--- config.mk ---
export PLATFORM = ihp-sg13g2
export DESIGN_NAME = timer_counter
export DESIGN_NICKNAME = d
export VERILOG_FILES = /design/src/rtl/timer_counter.sv
export SDC_FILE = /design/constraint.sdc
export NUM_CORES = 1
export LEC_CHECK = 0
export BUFFER_PORTS_ARGS = -buffer_cell sg13g2_buf_4
export CAP_MARGIN = 10
export CORE_UTILIZATION = 50
export CTS_BUF_LIST = sg13g2_buf_8 sg13g2_buf_16
export DETAILED_ROUTE_END_ITERATION = 8
export PLACE_DENSITY_LB_ADDON = 0.3
export RECOVER_POWER = 100
export SLEW_MARGIN = 30
export SYNTH_ARGS = -nofsm -noshare
export SYNTH_HDL_FRONTEND = slang
export SYNTH_SLANG_ARGS = --single-unit
--- constraint.sdc ---
create_clock -name clk -period 1.8 [get_ports clk]
set_input_delay 0.09 -clock clk [delete_from_list [all_inputs] [get_ports clk]]
set_output_delay 0.09 -clock clk [all_outputs]
set_load 0.02 [all_outputs]
--- src/rtl/timer_counter.sv ---
// timer_counter: memory-mapped programmable down-counter with interrupt.
// Three word registers sit at BASE_ADDR: CTRL (+0), PRESET (+4) and
// COUNT (+8, read-only). Offset +C is reserved. On expiry the counter
// raises irq_flag. In one-shot mode the flag is held until a CTRL write
// acknowledges it. In periodic mode it is a single-cycle pulse and the
// counter reloads itself from PRESET.
module timer_counter #(
  parameter logic [31:0] BASE_ADDR = 32'h0000_7F00
) (
  input  logic        clk,
  input  logic        reset,
  input  logic [31:0] addr,
  input  logic        we,
  input  logic [31:0] din,
  output logic [31:0] dout,
  output logic        irq
);

  typedef enum logic [1:0] {
    ST_IDLE = 2'd0,
    ST_LOAD = 2'd1,
    ST_CNT  = 2'd2,
    ST_INT  = 2'd3
  } state_e;

  state_e      state_q, state_d;
  logic        en_q, en_d;
  logic [1:0]  mode_q, mode_d;
  logic        im_q, im_d;
  logic [31:0] preset_q, preset_d;
  logic [31:0] count_q, count_d;
  logic        irq_flag_q, irq_flag_d;

  logic        hit;
  logic        wen;
  logic        ctrl_wen;
  logic        preset_wen;
  logic [1:0]  unused_addr_bits;

  // Byte-lane bits are irrelevant for whole-word registers.
  assign unused_addr_bits = addr[1:0];

  // Address decode: only the upper 28 bits select the device.
  always_comb begin
    hit        = (addr[31:4] == BASE_ADDR[31:4]);
    wen        = we & hit;
    ctrl_wen   = wen & (addr[3:2] == 2'd0);
    preset_wen = wen & (addr[3:2] == 2'd1);
  end

  // Next-state logic. The FSM runs first. Bus writes are applied afterwards,
  // so a CTRL write wins over the FSM's own EN/irq_flag updates in the same
  // cycle, while the state transition itself still happens.
  always_comb begin
    state_d    = state_q;
    en_d       = en_q;
    mode_d     = mode_q;
    im_d       = im_q;
    preset_d   = preset_q;
    count_d    = count_q;
    irq_flag_d = irq_flag_q;

    case (state_q)
      ST_IDLE: begin
        if (en_q) state_d = ST_LOAD;
      end
      ST_LOAD: begin
        // Samples the registered PRESET, so a write landing now is not seen.
        count_d = preset_q;
        state_d = ST_CNT;
      end
      ST_CNT: begin
        if (!en_q) begin
          // Freeze COUNT; re-enabling reloads rather than resumes.
          state_d = ST_IDLE;
        end else if (count_q > 32'd1) begin
          count_d = count_q - 32'd1;
        end else begin
          count_d    = 32'd0;
          irq_flag_d = 1'b1;
          state_d    = ST_INT;
        end
      end
      ST_INT: begin
        // One-shot drops EN and holds the flag. Periodic drops the flag
        // and keeps EN, so IDLE immediately reloads.
        if (mode_q == 2'b00) en_d = 1'b0;
        else                 irq_flag_d = 1'b0;
        state_d = ST_IDLE;
      end
      default: state_d = ST_IDLE;
    endcase

    if (preset_wen) preset_d = din;

    if (ctrl_wen) begin
      en_d       = din[0];
      mode_d     = din[2:1];
      im_d       = din[3];
      irq_flag_d = 1'b0;
    end
  end

  // Register update with synchronous reset overriding any write or count.
  always_ff @(posedge clk) begin
    if (reset) begin
      state_q    <= ST_IDLE;
      en_q       <= 1'b0;
      mode_q     <= 2'b00;
      im_q       <= 1'b0;
      preset_q   <= 32'd0;
      count_q    <= 32'd0;
      irq_flag_q <= 1'b0;
    end else begin
      state_q    <= state_d;
      en_q       <= en_d;
      mode_q     <= mode_d;
      im_q       <= im_d;
      preset_q   <= preset_d;
      count_q    <= count_d;
      irq_flag_q <= irq_flag_d;
    end
  end

  // Read mux: selected by offset alone, regardless of device hit.
  always_comb begin
    dout = 32'd0;
    case (addr[3:2])
      2'd0:    dout = {28'd0, im_q, mode_q, en_q};
      2'd1:    dout = preset_q;
      2'd2:    dout = count_q;
      default: dout = 32'd0;
    endcase
  end

  assign irq = irq_flag_q & im_q;

endmodule
# Word level (Yosys, flattened, before mapping)
# Cells that the tools add are included.
[word_totals] register_bits=71 inputBits=67 output_inout_bits=33 word_cells=51
[op_classes] addsub=1 n_lt_le_gt_ge=1 n_eq_ne=11 muxes=15 bitwise_logic=4 n_reduce_logical=12
[op_table] op="32-bit case mux with 3 select lines" count=1
[op_table] op="32-bit two-way mux" count=2
[op_table] op="32-bit case mux with 2 select lines" count=1
[op_table] op="32-bit by 1-bit greater-than comparator with 1-bit output (second input constant)" count=1
[op_table] op="32-bit by 1-bit subtractor with 32-bit output (second input constant)" count=1
[op_table] op="28-bit by 11-bit == test with 1-bit output (second input constant)" count=1
[op_table] op="2-bit != test (second input constant)" count=4
[op_table] op="2-bit case mux with 4 select lines" count=1
[op_table] op="2-bit nonzero test" count=4
[op_table] op="2-bit == test (second input constant)" count=3
[op_table] op="2-bit zero test" count=3
[op_table] op="1-bit two-way mux" count=6
[op_table] op="2-bit two-way mux" count=3
[op_table] op="2-bit AND reduction" count=3
[op_table] op="1-bit AND" count=4
[op_table] op="2-bit by 1-bit == test with 1-bit output (second input constant)" count=2
[op_table] op="4-bit AND reduction" count=1
[op_table] op="3-bit != test (second input constant)" count=1
[op_table] op="1-bit case mux with 2 select lines" count=1
[op_table] op="2-bit OR reduction" count=1

# Depth between registers and ports, before layout
# Gate-level depths: netlist of the first run.
[logic_depth] depth_word=5 mapped_depth=9 ltp_nobuf=5

# Worst setup path after synthesis of the first run
# No wires, ideal clock.
[synth_path] path_type="reg-to-reg" startpoint="register count_q[4]" endpoint="register count_q[25]" setup_time_ns=0.123 t_arrival_ns=1.181 t_required_ns=1.677 path_slack_ns=0.496 path_stages_with_launch=9 path_buffers=3 synth_period_minus_slack_ns=1.304 path_cell_list="dfrbpq_1 > buf_8 > nor4_2 > and4_1 > buf_8 > buf_4 > nand4_1 > xor2_1 > a21oi_1"
[synth_between] elab_chain_len=4 word_cells_on_any_way=5 cone_classes="add/sub (1); order compare (1); mux (3)"
[synth_rtl] item="start, declared" line_no="31" text="logic [31:0] count_q, count_d;"
[synth_rtl] item="start signal, assigned" line_no="120" text="count_q <= count_d;"
[synth_rtl] item="32-bit by 1-bit subtractor with 32-bit output or 32-bit by 1-bit greater-than comparator with 1-bit output (tied branches)" line_no="77, 76"
[synth_rtl] item="32-bit two-way mux (*)" line_no="76" text="end else if (count_q > 32'd1) begin"
[synth_rtl] item="32-bit two-way mux (*)" line_no="73" text="if (!en_q) begin"
[synth_rtl] item="32-bit case mux with 2 select lines (*)" line_no="63" text="case (state_q)"
# Every way passes the cells marked *; elsewhere a longest branch is shown, timed or not. The select of a mux whose other input is x is not followed.
# A chain may end at the register's enable or synchronous reset.

# Worst setup path in the final report of the first run
[layout_path] startpoint="register count_q[5]" endpoint="register count_q[14]"
# Same word-level chain as after synthesis.

==> results.md, run 1 <==
- Yosys reg bits: 71
- GRT Overall Usage: 0.1051
- Postcts setup bufs: 0
- Main area contributors after synthesis: dfrbpq_1 (40%), o21ai_1 (10%), a21oi_1 (8.4%)
- Area leader, netlist: dfrbpq_1
- Post-DRT Antenna Nets: 0
- CP arrival: 1.74 ns
- Clk root buf: buf_8
- Later-pin clock latency in the skew report: 0.29 ns
- Largest net degree at the start of global routing: 17
- Fin nets: 935
- Crit Path Class: register to register
- Worst Hold Path Cells: 5
- Total grt overflow: 0
- Clock Path Buffers: 2
- Syn Inst Count: 643
- Final min period: 1.578 ns
- Number of remaining DRC errors: 0
- DRT Wirelength: 21,280 um
- Initial antenna violation count: 0
- Clock sink count: 71
- First-pass GRT wire length: 34,710 um
- CTS Buf Count: 17
- Post_cts resized: 0
- Period utilization: 0.8766
- Final slew viol count: 0
- Peak VDD IR: 17,840 uV
- Worst-margin pin slew: 0.3458 ns
- Area growth from synthesis to layout: 33.20%
- Worst hold path type: primary input to register
- Failing checks: max-fanout violations
- H-tree depth reported by CTS: 4
- CP Capture Type: register
- I/O pin cnt: 100
- Die area: 28,060 um^2
- Fmax: 633.7 MHz
- Synth top area share: 0.3963
- Total of max-cap violations: 0
- Startpoint types: register
- Die height: 167.5 um
- GP Congestion: 0.6082
- Initial core utilization: 0.5174
- Unrepaired setup endpoints after global routing: false
- Synthesized area per cell: 13.65 um^2
- Final setup viols: 0
- Share of layout cells above drive strength 1: 0.09371
- DRT iter0 DRCs: 402
- Post-Route Skew: 0.006522 ns
- Core area: 16,960 um^2
- Via count: 5,494
- Standard-cell rows: 34
- Most common cell after layout, fill and taps aside: buf_1
- Fill cells: 806
- Final hold violations: 0
- Worst r2r path cells: 6
- Mapped Area: 8778 um^2
- Worst-path maximum fanout: 8
- Commonest cells after routing, fill and taps aside: buf_1 (114), o21ai_1 (99), a21oi_1 (81)
- Fin Setup TNS: 0 ns
- Via/cell ratio: 6.279
- Diodes inserted: 0
- Critical path required time: 1.96 ns
- Port Buffer Count: 97
- P_leak: 416.8 nW
- Hold_buf cts: 33
- Pwr Density: 362.9 nW/um^2
- Max-fanout violation count: 1
- DR pass1 iterations: 5
- Outcome: complete, but fails checks
- Main flop type after synthesis: dfrbpq_1
- Post-synth cell types: 31
- Vias in the first global route: 5,426
- DIE WIDTH: 167.5 um
- Post-synthesis sequential area ratio: 0.3963
- Warnings from Yosys: 1
- Clock transition at path regs: 0.03 ns
- Post-DP HPWL: 16,190 um
- Core Util, Final: 0.6892
- Tapcell Cnt: 0
- Design Power: 4.243 mW
- Slew margin rel.: 0.8621
- WL per Instance: 24.32 um
- CTS tree: built
-- state kept, by name (all words and copies together) (netlist names) --
name	flops
mode_q	2
im_q	1
irq_flag_q	1
count_q	32
en_q	1
state_q	2
preset_q	32
-- cells by family (layout without fill, tap and decap cells) --
logic type,count (synthesis),after routing,synth area share
other,1,71,0.0008269
AND/OR/NAND/NOR,197,197,0.2152
multiplexers,5,5,0.01034
XOR/XNOR,5,5,0.008269
flip-flops,71,71,0.3963
buffers and inverters,131,293,0.1112
AO/OA/AOI/OAI,233,233,0.2578
-- through the flow --
stage | instances | hold WS, ns | setup WS, ns | instance area [um^2]
after floorplan | 713 | 0.1993 | 0.4962 | 9286
after global placement | 816 | 0.2448 | 0.3290 | 10630
after detailed placement | 816 | 0.2478 | 0.2740 | 10630
after CTS | 875 | 0.2060 | 0.2518 | 11970
after global routing | 875 | 0.2410 | 0.09880 | 11690
final | 875 | 0.2307 | 0.2221 | 11690
-- Yosys cell counts, types with 3 or more instances --
| cell | number |
|---|---|
| and3_1 | 5 |
| nor2_1 | 17 |
| a21oi_1 | 81 |
| a22oi_1 | 37 |
| xnor2_1 | 3 |
| buf_2 | 15 |
| nand3b_1 | 8 |
| nand2b_1 | 8 |
| nor4_1 | 10 |
| nor3_1 | 11 |
| buf_1 | 55 |
| mux2_1 | 5 |
| o21ai_1 | 99 |
| nand4_1 | 14 |
| nand2_1 | 28 |
| and4_1 | 4 |
| or2_1 | 4 |
| nor2b_1 | 10 |
| dfrbpq_1 | 71 |
| a221oi_1 | 14 |
| nand3_1 | 60 |
| buf_8 | 5 |
| or4_1 | 7 |
| inv_1 | 54 |
| and2_1 | 8 |
-- critical path: stages, from the launching register on --
cell	delay [ns]
dfrbpq_1	0.24
nor4_1	0.20
and4_1	0.28
nand3_1	0.34
buf_1	0.23
nand3_1	0.08
a221oi_1	0.08
-- area by class of cell --
class / count / area, um^2 / share of cell area
flip-flops and latches: 71 / 3478 / 0.2975
multi-input cells: 440 / 4287 / 0.3667
inverters: 54 / 293.9 / 0.02514
clock inverters: 9 / 48.99 / 0.004190
clock buffers: 17 / 749.3 / 0.06409
tie cells: 71 / 515.3 / 0.04407
repair buffers: 213 / 2319 / 0.1983
-- final timing paths --
path               from            to  slack [ns]
max reg2reg  count_q[5]   count_q[14]        0.22
max          count_q[5]   count_q[14]        0.22
min reg2reg  irq_flag_q    irq_flag_q        0.31
min             addr[7]  preset_q[30]        0.23
-- power breakdown --
group          internal (mW)  switching (mW)  total, mW
clock network           1.34           0.558       1.90
logic                  0.118          0.0881      0.206
registers               2.14  0.000000000592       2.14
-- layer usage --
metal / vias to the layer above / track usage / wire (um)
Metal1: 2732 / - / -
Metal4: 11 / 0.003901 / 1237
Metal5: - / 0 / 84
Metal3: 265 / 0.1601 / 9267
Metal2: 2486 / 0.2693 / 10690
No activity file was read; power rests on OpenSTA's default activity.
==> run 2: changes to the inputs <==
- clock period: 1.8 -> 1.3 ns (I/O delays scaled with it)
==> results.md, run 2 (synthesis gave the netlist of run 1 again) <==
- Outcome: complete, but fails checks
- Failing checks: max-fanout violations
- Vias in the first global route: 5,534 (+2.0%)
- Crit-path cells: nor4_2 -> and4_2 -> buf_2 -> nand3_1 -> buf_1 -> o21ai_1 -> a21oi_1
- I/O pin cnt: 100 (unchanged)
- Commonest cells after routing, fill and taps aside: buf_1 (135), o21ai_1 (99), a21oi_1 (81)
- Clock transition at path regs: 0.03 ns (about the same)
- Worst-margin pin slew: 0.2209 ns (-0.1249 ns)
- Share of layout cells above drive strength 1: 0.1484 (+0.05467)
- Worst-path maximum fanout: 4 (-4)
- Tapcell Cnt: 0 (unchanged)
- Standard-cell rows: 34 (unchanged)
- Via count: 5,854 (+6.6%)
- Most common cell after layout, fill and taps aside: buf_1
- CTS tree: built
- Max-fanout violation count: 1 (unchanged)
- Initial core utilization: 0.5174 (unchanged)
- Final slew viol count: 0 (unchanged)
- Die area: 28,060 um^2 (unchanged)
- Clock sink count: 71 (unchanged)
- Port Buffer Count: 97 (unchanged)
- Number of remaining DRC errors: 0 (unchanged)
- Slew margin rel.: 0.9119 (+0.04983)
- Largest net degree at the start of global routing: 17 (unchanged)
- HP Start: reset
- Period utilization: 0.9769 (+0.1003)
- Unrepaired setup endpoints after global routing: true
- DRT Wirelength: 23,650 um (+11%)
- Sequential power share: 0.500 (-0.003)
- Area growth from synthesis to layout: 41.63%
- Peak VDD IR: 17,170 uV (-3.7%)
- Post-DRT Antenna Nets: 0 (unchanged)
- Max stage delay on crit path: 0.28 ns (-0.06 ns)
- Combinational share of power: 0.049 (about the same)
- Slowest cell on crit path: and4_2
- GP Congestion: 0.6069 (-0.21%)
- Final min period: 1.270 ns (-0.3080 ns)
- Worst Hold Path Cells: 3 (-2)
- Clock Path Buffers: 2 (unchanged)
- Worst r2r src: count_q[7]
- Pwr Density: 476.2 nW/um^2 (+31%)
- P_leak: 387.2 nW (-7.1%)
- DRT iter0 DRCs: 465 (+16%)
- Switching share of power: 0.1584 (+0.006107)
- WL per Instance: 25.43 um (+4.6%)
- Diodes inserted: 0 (unchanged)
- Reg-to-reg setup timing slack: 0.03 ns (-0.19 ns)
- Largest registers: count_q x32, preset_q x32
- H-tree depth reported by CTS: 4 (unchanged)
- Crit Path Class: register to register
- Worst r2r path cells: 7 (+1)
- Initial antenna violation count: 0 (unchanged)
- Worst setup margin: 0.03005 ns (-0.1920 ns)
- Net Switching: 0.9378 mW (+45%)
- Fmax: 787.4 MHz (+24%)
- Fin nets: 990 (+5.9%)
- Startpoint types: register
- CP arrival: 1.43 ns (-0.31 ns)
- Total grt overflow: 0 (unchanged)
- Critical path required time: 1.46 ns (-0.50 ns)
- Worst hold path type: primary input to register
- CTS Buf Count: 17 (unchanged)
- Core area: 16,960 um^2 (unchanged)
- Total of max-cap violations: 0 (unchanged)
- Design Power: 5.920 mW (+40%)
- DIE WIDTH: 167.5 um (unchanged)
- Int Pwr: 4.982 mW (+39%)
- Clk root buf: buf_8
- DR pass1 iterations: 5 (unchanged)
- GRT Overall Usage: 0.1139 (+0.008782)
- Hold path endpoint: count_q[14]
- Setup WS pre-CTS: -0.002615 ns (-0.2767 ns)
- Post-Route Skew: 0.007185 ns (+0.0006633 ns)
- Later-pin clock latency in the skew report: 0.29 ns (about the same)
- Post-DP HPWL: 17,480 um (+7.9%)
- CP Capture Type: register
- Via/cell ratio: 6.295 (+0.25%)
- Clock share of power: 0.451 (+0.003)
- Die height: 167.5 um (unchanged)
- Reg-to-reg endpoint: count_q[29]
- Final hold violations: 0 (unchanged)
- First-pass GRT wire length: 36,940 um (+6.4%)
- Final setup viols: 0 (unchanged)
run 2: cell types whose count changed in the layout (fill, tap and decap cells not counted), sizes merged:
cell,delta
buf,+57
dlygate4sd2,-1
dlygate4sd3,-1
run 2: repair_timing:
| action | in CTS | in global routing |
|---|---|---|
| pin swaps | 1 | 27 |
| resized for setup | 1 | 35 |
| hold buffers | 32 | 0 |
| gates cloned | 0 | 0 |
| setup buffers | 1 | 14 |
| endpoints found under the setup margin | 1 | 30 |
| endpoints found under the hold margin | 36 | 0 |
run 2: worst max-delay path by stage:
stage | from | to | slack (ns) | cells past startpoint
6_report | count_q[7] | count_q[29] | 0.03 | 7
5_1_grt | count_q[2] | count_q[21] | -0.05 | 8
2_1_floorplan | count_q[5] | count_q[25] | 0.009 | 8
4_1_cts | count_q[3] | count_q[9] | 0.002 | 7
3_3_place_gp | count_q[10] | count_q[22] | 0.04 | 7
3_5_place_dp | addr[20] | preset_q[14] | -0.003 | 8
run 2: area by class of cell:
class                      instances  area, um^2
tie                               71       515.3
timing repair buffer             268        2956
inverter                          54       293.9
sequential                        71        3489
fill                             751        4532
clock inverter                     9       48.99
clock buffer                      17       749.3
multi-input combinational        440        4380
run 2: critical path: cells and delay by family (launching register included):
kind | cells | cell delay [ns]
compound gates | 2 | 0.20
buf+inv | 2 | 0.21
flops | 1 | 0.19
simple gates | 3 | 0.55
run 2: stage by stage:
step / std cells / utilization / area, um^2 / hold slack [ns] / TNS [ns]
after floorplan: 713 / - / 9286 / 0.1743 / 0
final: 930 / 0.7328 / 12430 / 0.08079 / 0
after global routing: 930 / 0.7328 / 12430 / 0.07508 / -0.4030
after detailed placement: 857 / 0.6534 / 11080 / 0.2428 / -0.002615
after CTS: 916 / 0.7318 / 12410 / 0.06570 / 0
after global placement: 857 / 0.6534 / 11080 / 0.2396 / 0
run 2: per-layer routing:
metal | up-vias | global-route usage | routed length, um
Metal5 | - | 0 | 72
Metal3 | 344 | 0.1641 | 9738
Metal2 | 2647 | 0.3046 | 12090
Metal4 | 11 | 0.003901 | 1744
Metal1 | 2852 | - | -
run 2: power groups by stage:
stage	sequential, mW	combinational (mW)	clock, mW
6_report	2.96	0.291	2.67
5_1_grt	2.96	0.314	2.80
4_1_cts	2.96	0.282	2.69
3_5_place_dp	2.98	0.221	0
3_3_place_gp	2.98	0.217	0
2_1_floorplan	2.98	0.0807	0
==> run 3: changes to the inputs <==
- ABC_AREA: unset -> 1
- PLACE_DENSITY: unset -> 0.75
- PLACE_DENSITY_LB_ADDON: 0.3 -> unset
==> results.md, run 3 <==
- Outcome: complete, but fails checks
- Failing checks: max-fanout violations
- I/O pin cnt: 100 (unchanged)
- Total of max-cap violations: 0 (unchanged)
- Startpoint types: register
- Diodes inserted: 0 (unchanged)
- WL per Instance: 22.01 um (-13%)
- Clk root buf: buf_8
- Fin area: 11,510 um^2 (-7.4%)
- Post-synthesis sequential area ratio: 0.4395 (+0.04318)
- Hold WS: 0.02733 ns (-0.05345 ns)
- Final hold violations: 0 (unchanged)
- Initial antenna violation count: 0 (unchanged)
- Post-Route Skew: 0.01308 ns (+0.005898 ns)
- Main area contributors after synthesis: dfrbpq_1 (44%), nand2_1 (10%), nor2_1 (9.4%)
- Warnings from Yosys: 1 (unchanged)
- CP Capture Type: register
- Number of remaining DRC errors: 0 (unchanged)
- Clock transition at path regs: 0.03 ns (about the same)
- Max-fanout violation count: 1 (unchanged)
- Post-DP HPWL: 14,830 um (-15%)
- Synthesized area per cell: 12.89 um^2 (-5.6%)
- Initial core utilization: 0.5223 (+0.004837)
- Final min period: 1.228 ns (-0.04192 ns)
- Core area: 15,150 um^2 (-11%)
- Most common cell after layout, fill and taps aside: nand2_1
- Final slew viol count: 0 (unchanged)
- Period utilization: 0.9446 (-0.03224)
- Crit Path Class: register to register
- Final setup viols: 0 (unchanged)
- Syn Inst Count: 614 (-4.5%)
- DRT iter0 DRCs: 305 (-34%)
- DRT Wirelength: 19,570 um (-17%)
- Port Buffer Count: 97 (unchanged)
- Die area: 25,860 um^2 (-7.8%)
- CTS tree: built
- Worst Hold Path Cells: 3 (unchanged)
- First-pass GRT wire length: 30,950 um (-16%)
- GRT Overall Usage: 0.1031 (-0.01079)
- Worst-path maximum fanout: 8 (+4)
- Largest registers: count_q x32, preset_q x32
- WL Metal4: 912 um (-48%)
- H-tree depth reported by CTS: 4 (unchanged)
- DR pass1 iterations: 5 (unchanged)
- DIE WIDTH: 160.8 um (-4.0%)
- Tapcell Cnt: 0 (unchanged)
- Clock Path Buffers: 2 (unchanged)
- Largest net degree at the start of global routing: 17 (unchanged)
- Fin nets: 949 (-4.1%)
- Worst hold path type: primary input to register
- CP arrival: 1.39 ns (-0.04 ns)
- Placed cell areas: 10,250 um^2 (-7.6%)
- Share of layout cells above drive strength 1: 0.1474 (-0.001031)
- Pwr Density: 507.9 nW/um^2 (+6.7%)
- Cell Count, Final, Fillers Out: 889 (-4.4%)
- Vias in the first global route: 4,775 (-14%)
- Fill cells: 698 (-7.1%)
- Area leader, netlist: dfrbpq_1
- P_leak: 313.4 nW (-19%)
- Placed cell count: 821 (-4.2%)
- Slew margin rel.: 0.8586 (-0.05334)
- Metal3 WL post-DR: 8030 um (-18%)
- Metal2 wire length: 10,600 um (-12%)
- Main flop type after synthesis: dfrbpq_1
- Post-synth cell types: 25 (-19%)
- Via count: 4,886 (-17%)
- Worst r2r path cells: 10 (+3)
- Standard-cell rows: 32 (-5.9%)
- Fmax: 814.3 MHz (+3.4%)
- Later-pin clock latency in the skew report: 0.30 ns (about the same)
- Peak VDD IR: 15,340 uV (-11%)
- Critical path required time: 1.46 ns (about the same)
- Clock sink count: 71 (unchanged)
- Yosys reg bits: 71 (unchanged)
- Die height: 160.8 um (-4.0%)
- Top-count cell post-synth: nand2_1
- Commonest cells post-synth: nand2_1 (110), nor2_1 (103), a21oi_1 (71), dfrbpq_1 (71), o21ai_1 (70)
- Synth top area share: 0.4395 (+0.04318)
- Mapped Area: 7914 um^2 (-9.8%)
- Worst setup margin: 0.07197 ns (+0.04192 ns)
- Post-DRT Antenna Nets: 0 (unchanged)
- Area growth from synthesis to layout: 45.41%
- Worst-margin pin slew: 0.3546 ns (+0.1337 ns)
- Setup WS pre-CTS: -0.001048 ns (+0.001568 ns)
- Via/cell ratio: 5.496 (-13%)
- Total grt overflow: 0 (unchanged)
- Commonest cells after routing, fill and taps aside: nand2_1 (107), nor2_1 (95), buf_1 (94)
- GP Congestion: 0.5546 (-8.6%)
- CTS Buf Count: 17 (unchanged)
## run 3: worst paths after layout
check,startpoint,end,slack [ns]
setup / recovery,count_q[16],count_q[30],0.07
hold / removal,din[31],preset_q[31],0.03
setup reg to reg,count_q[16],count_q[30],0.07
hold reg to reg,irq_flag_q,irq_flag_q,0.31
## run 3: area by class of cell
type,count,area [um^2],area share
Multi-Input combinational cell,456,3910,0.3397
Sequential cell,71,3480,0.3024
Timing Repair Buffer,213,2520,0.2190
Clock buffer,17,749.3,0.06511
Tie cell,71,515.3,0.04477
Inverter,52,284.9,0.02475
Clock inverter,9,48.99,0.004257
## run 3: critical path, stage by stage (launching register included)
cell and delay, ns:
dfrbpq_1 0.21, nor2_2 0.09, nand2_1 0.09, nor2_2 0.08, nand2_1 0.08, nor2_2 0.10, buf_8 0.10, nand4_1 0.14
nand2_1 0.09, nand2_2 0.06, a21oi_2 0.06
## run 3: cells by family after synthesis
logic type,count (synthesis),share of synthesized area
AND/OR/NAND/NOR,306,0.3088
AO/OA/AOI/OAI,143,0.1653
buffers and inverters,86,0.07267
flip-flops,71,0.4395
XOR/XNOR,7,0.01284
other,1,0.0009170
## run 3: repair_timing
action / in CTS / in global routing
gates resized for setup: 0 / 21
endpoints found under the hold margin: 35 / 0
setup buffers: 1 / 8
pin swaps: 1 / 6
hold buffers: 33 / 0
setup endpoints to repair: 10 / 32
## run 3: per-layer routing
layer   global-route usage  vias to the layer above  share of wire
Metal5                   0                        -         0.0010
Metal4                   0                        5          0.047
Metal3              0.1476                      177           0.41
Metal2              0.2805                     2146           0.54
Metal1                   -                     2558              -
## run 3: per-stage QoR
step	utilization	power, mW	setup TNS [ns]
2_1_floorplan	-	3.047	0
3_3_place_gp	0.6761	3.182	0
3_5_place_dp	0.6761	3.187	-0.001048
4_1_cts	0.7648	5.875	0
5_1_grt	0.7595	5.995	-0.1350
6_report	0.7595	5.845	0
## run 3: power by group
part | switching, mW | internal (mW) | total [mW]
Clock | 0.756 | 1.86 | 2.62
Sequential | 0.00000000116 | 2.96 | 2.96
Combinational | 0.114 | 0.157 | 0.271
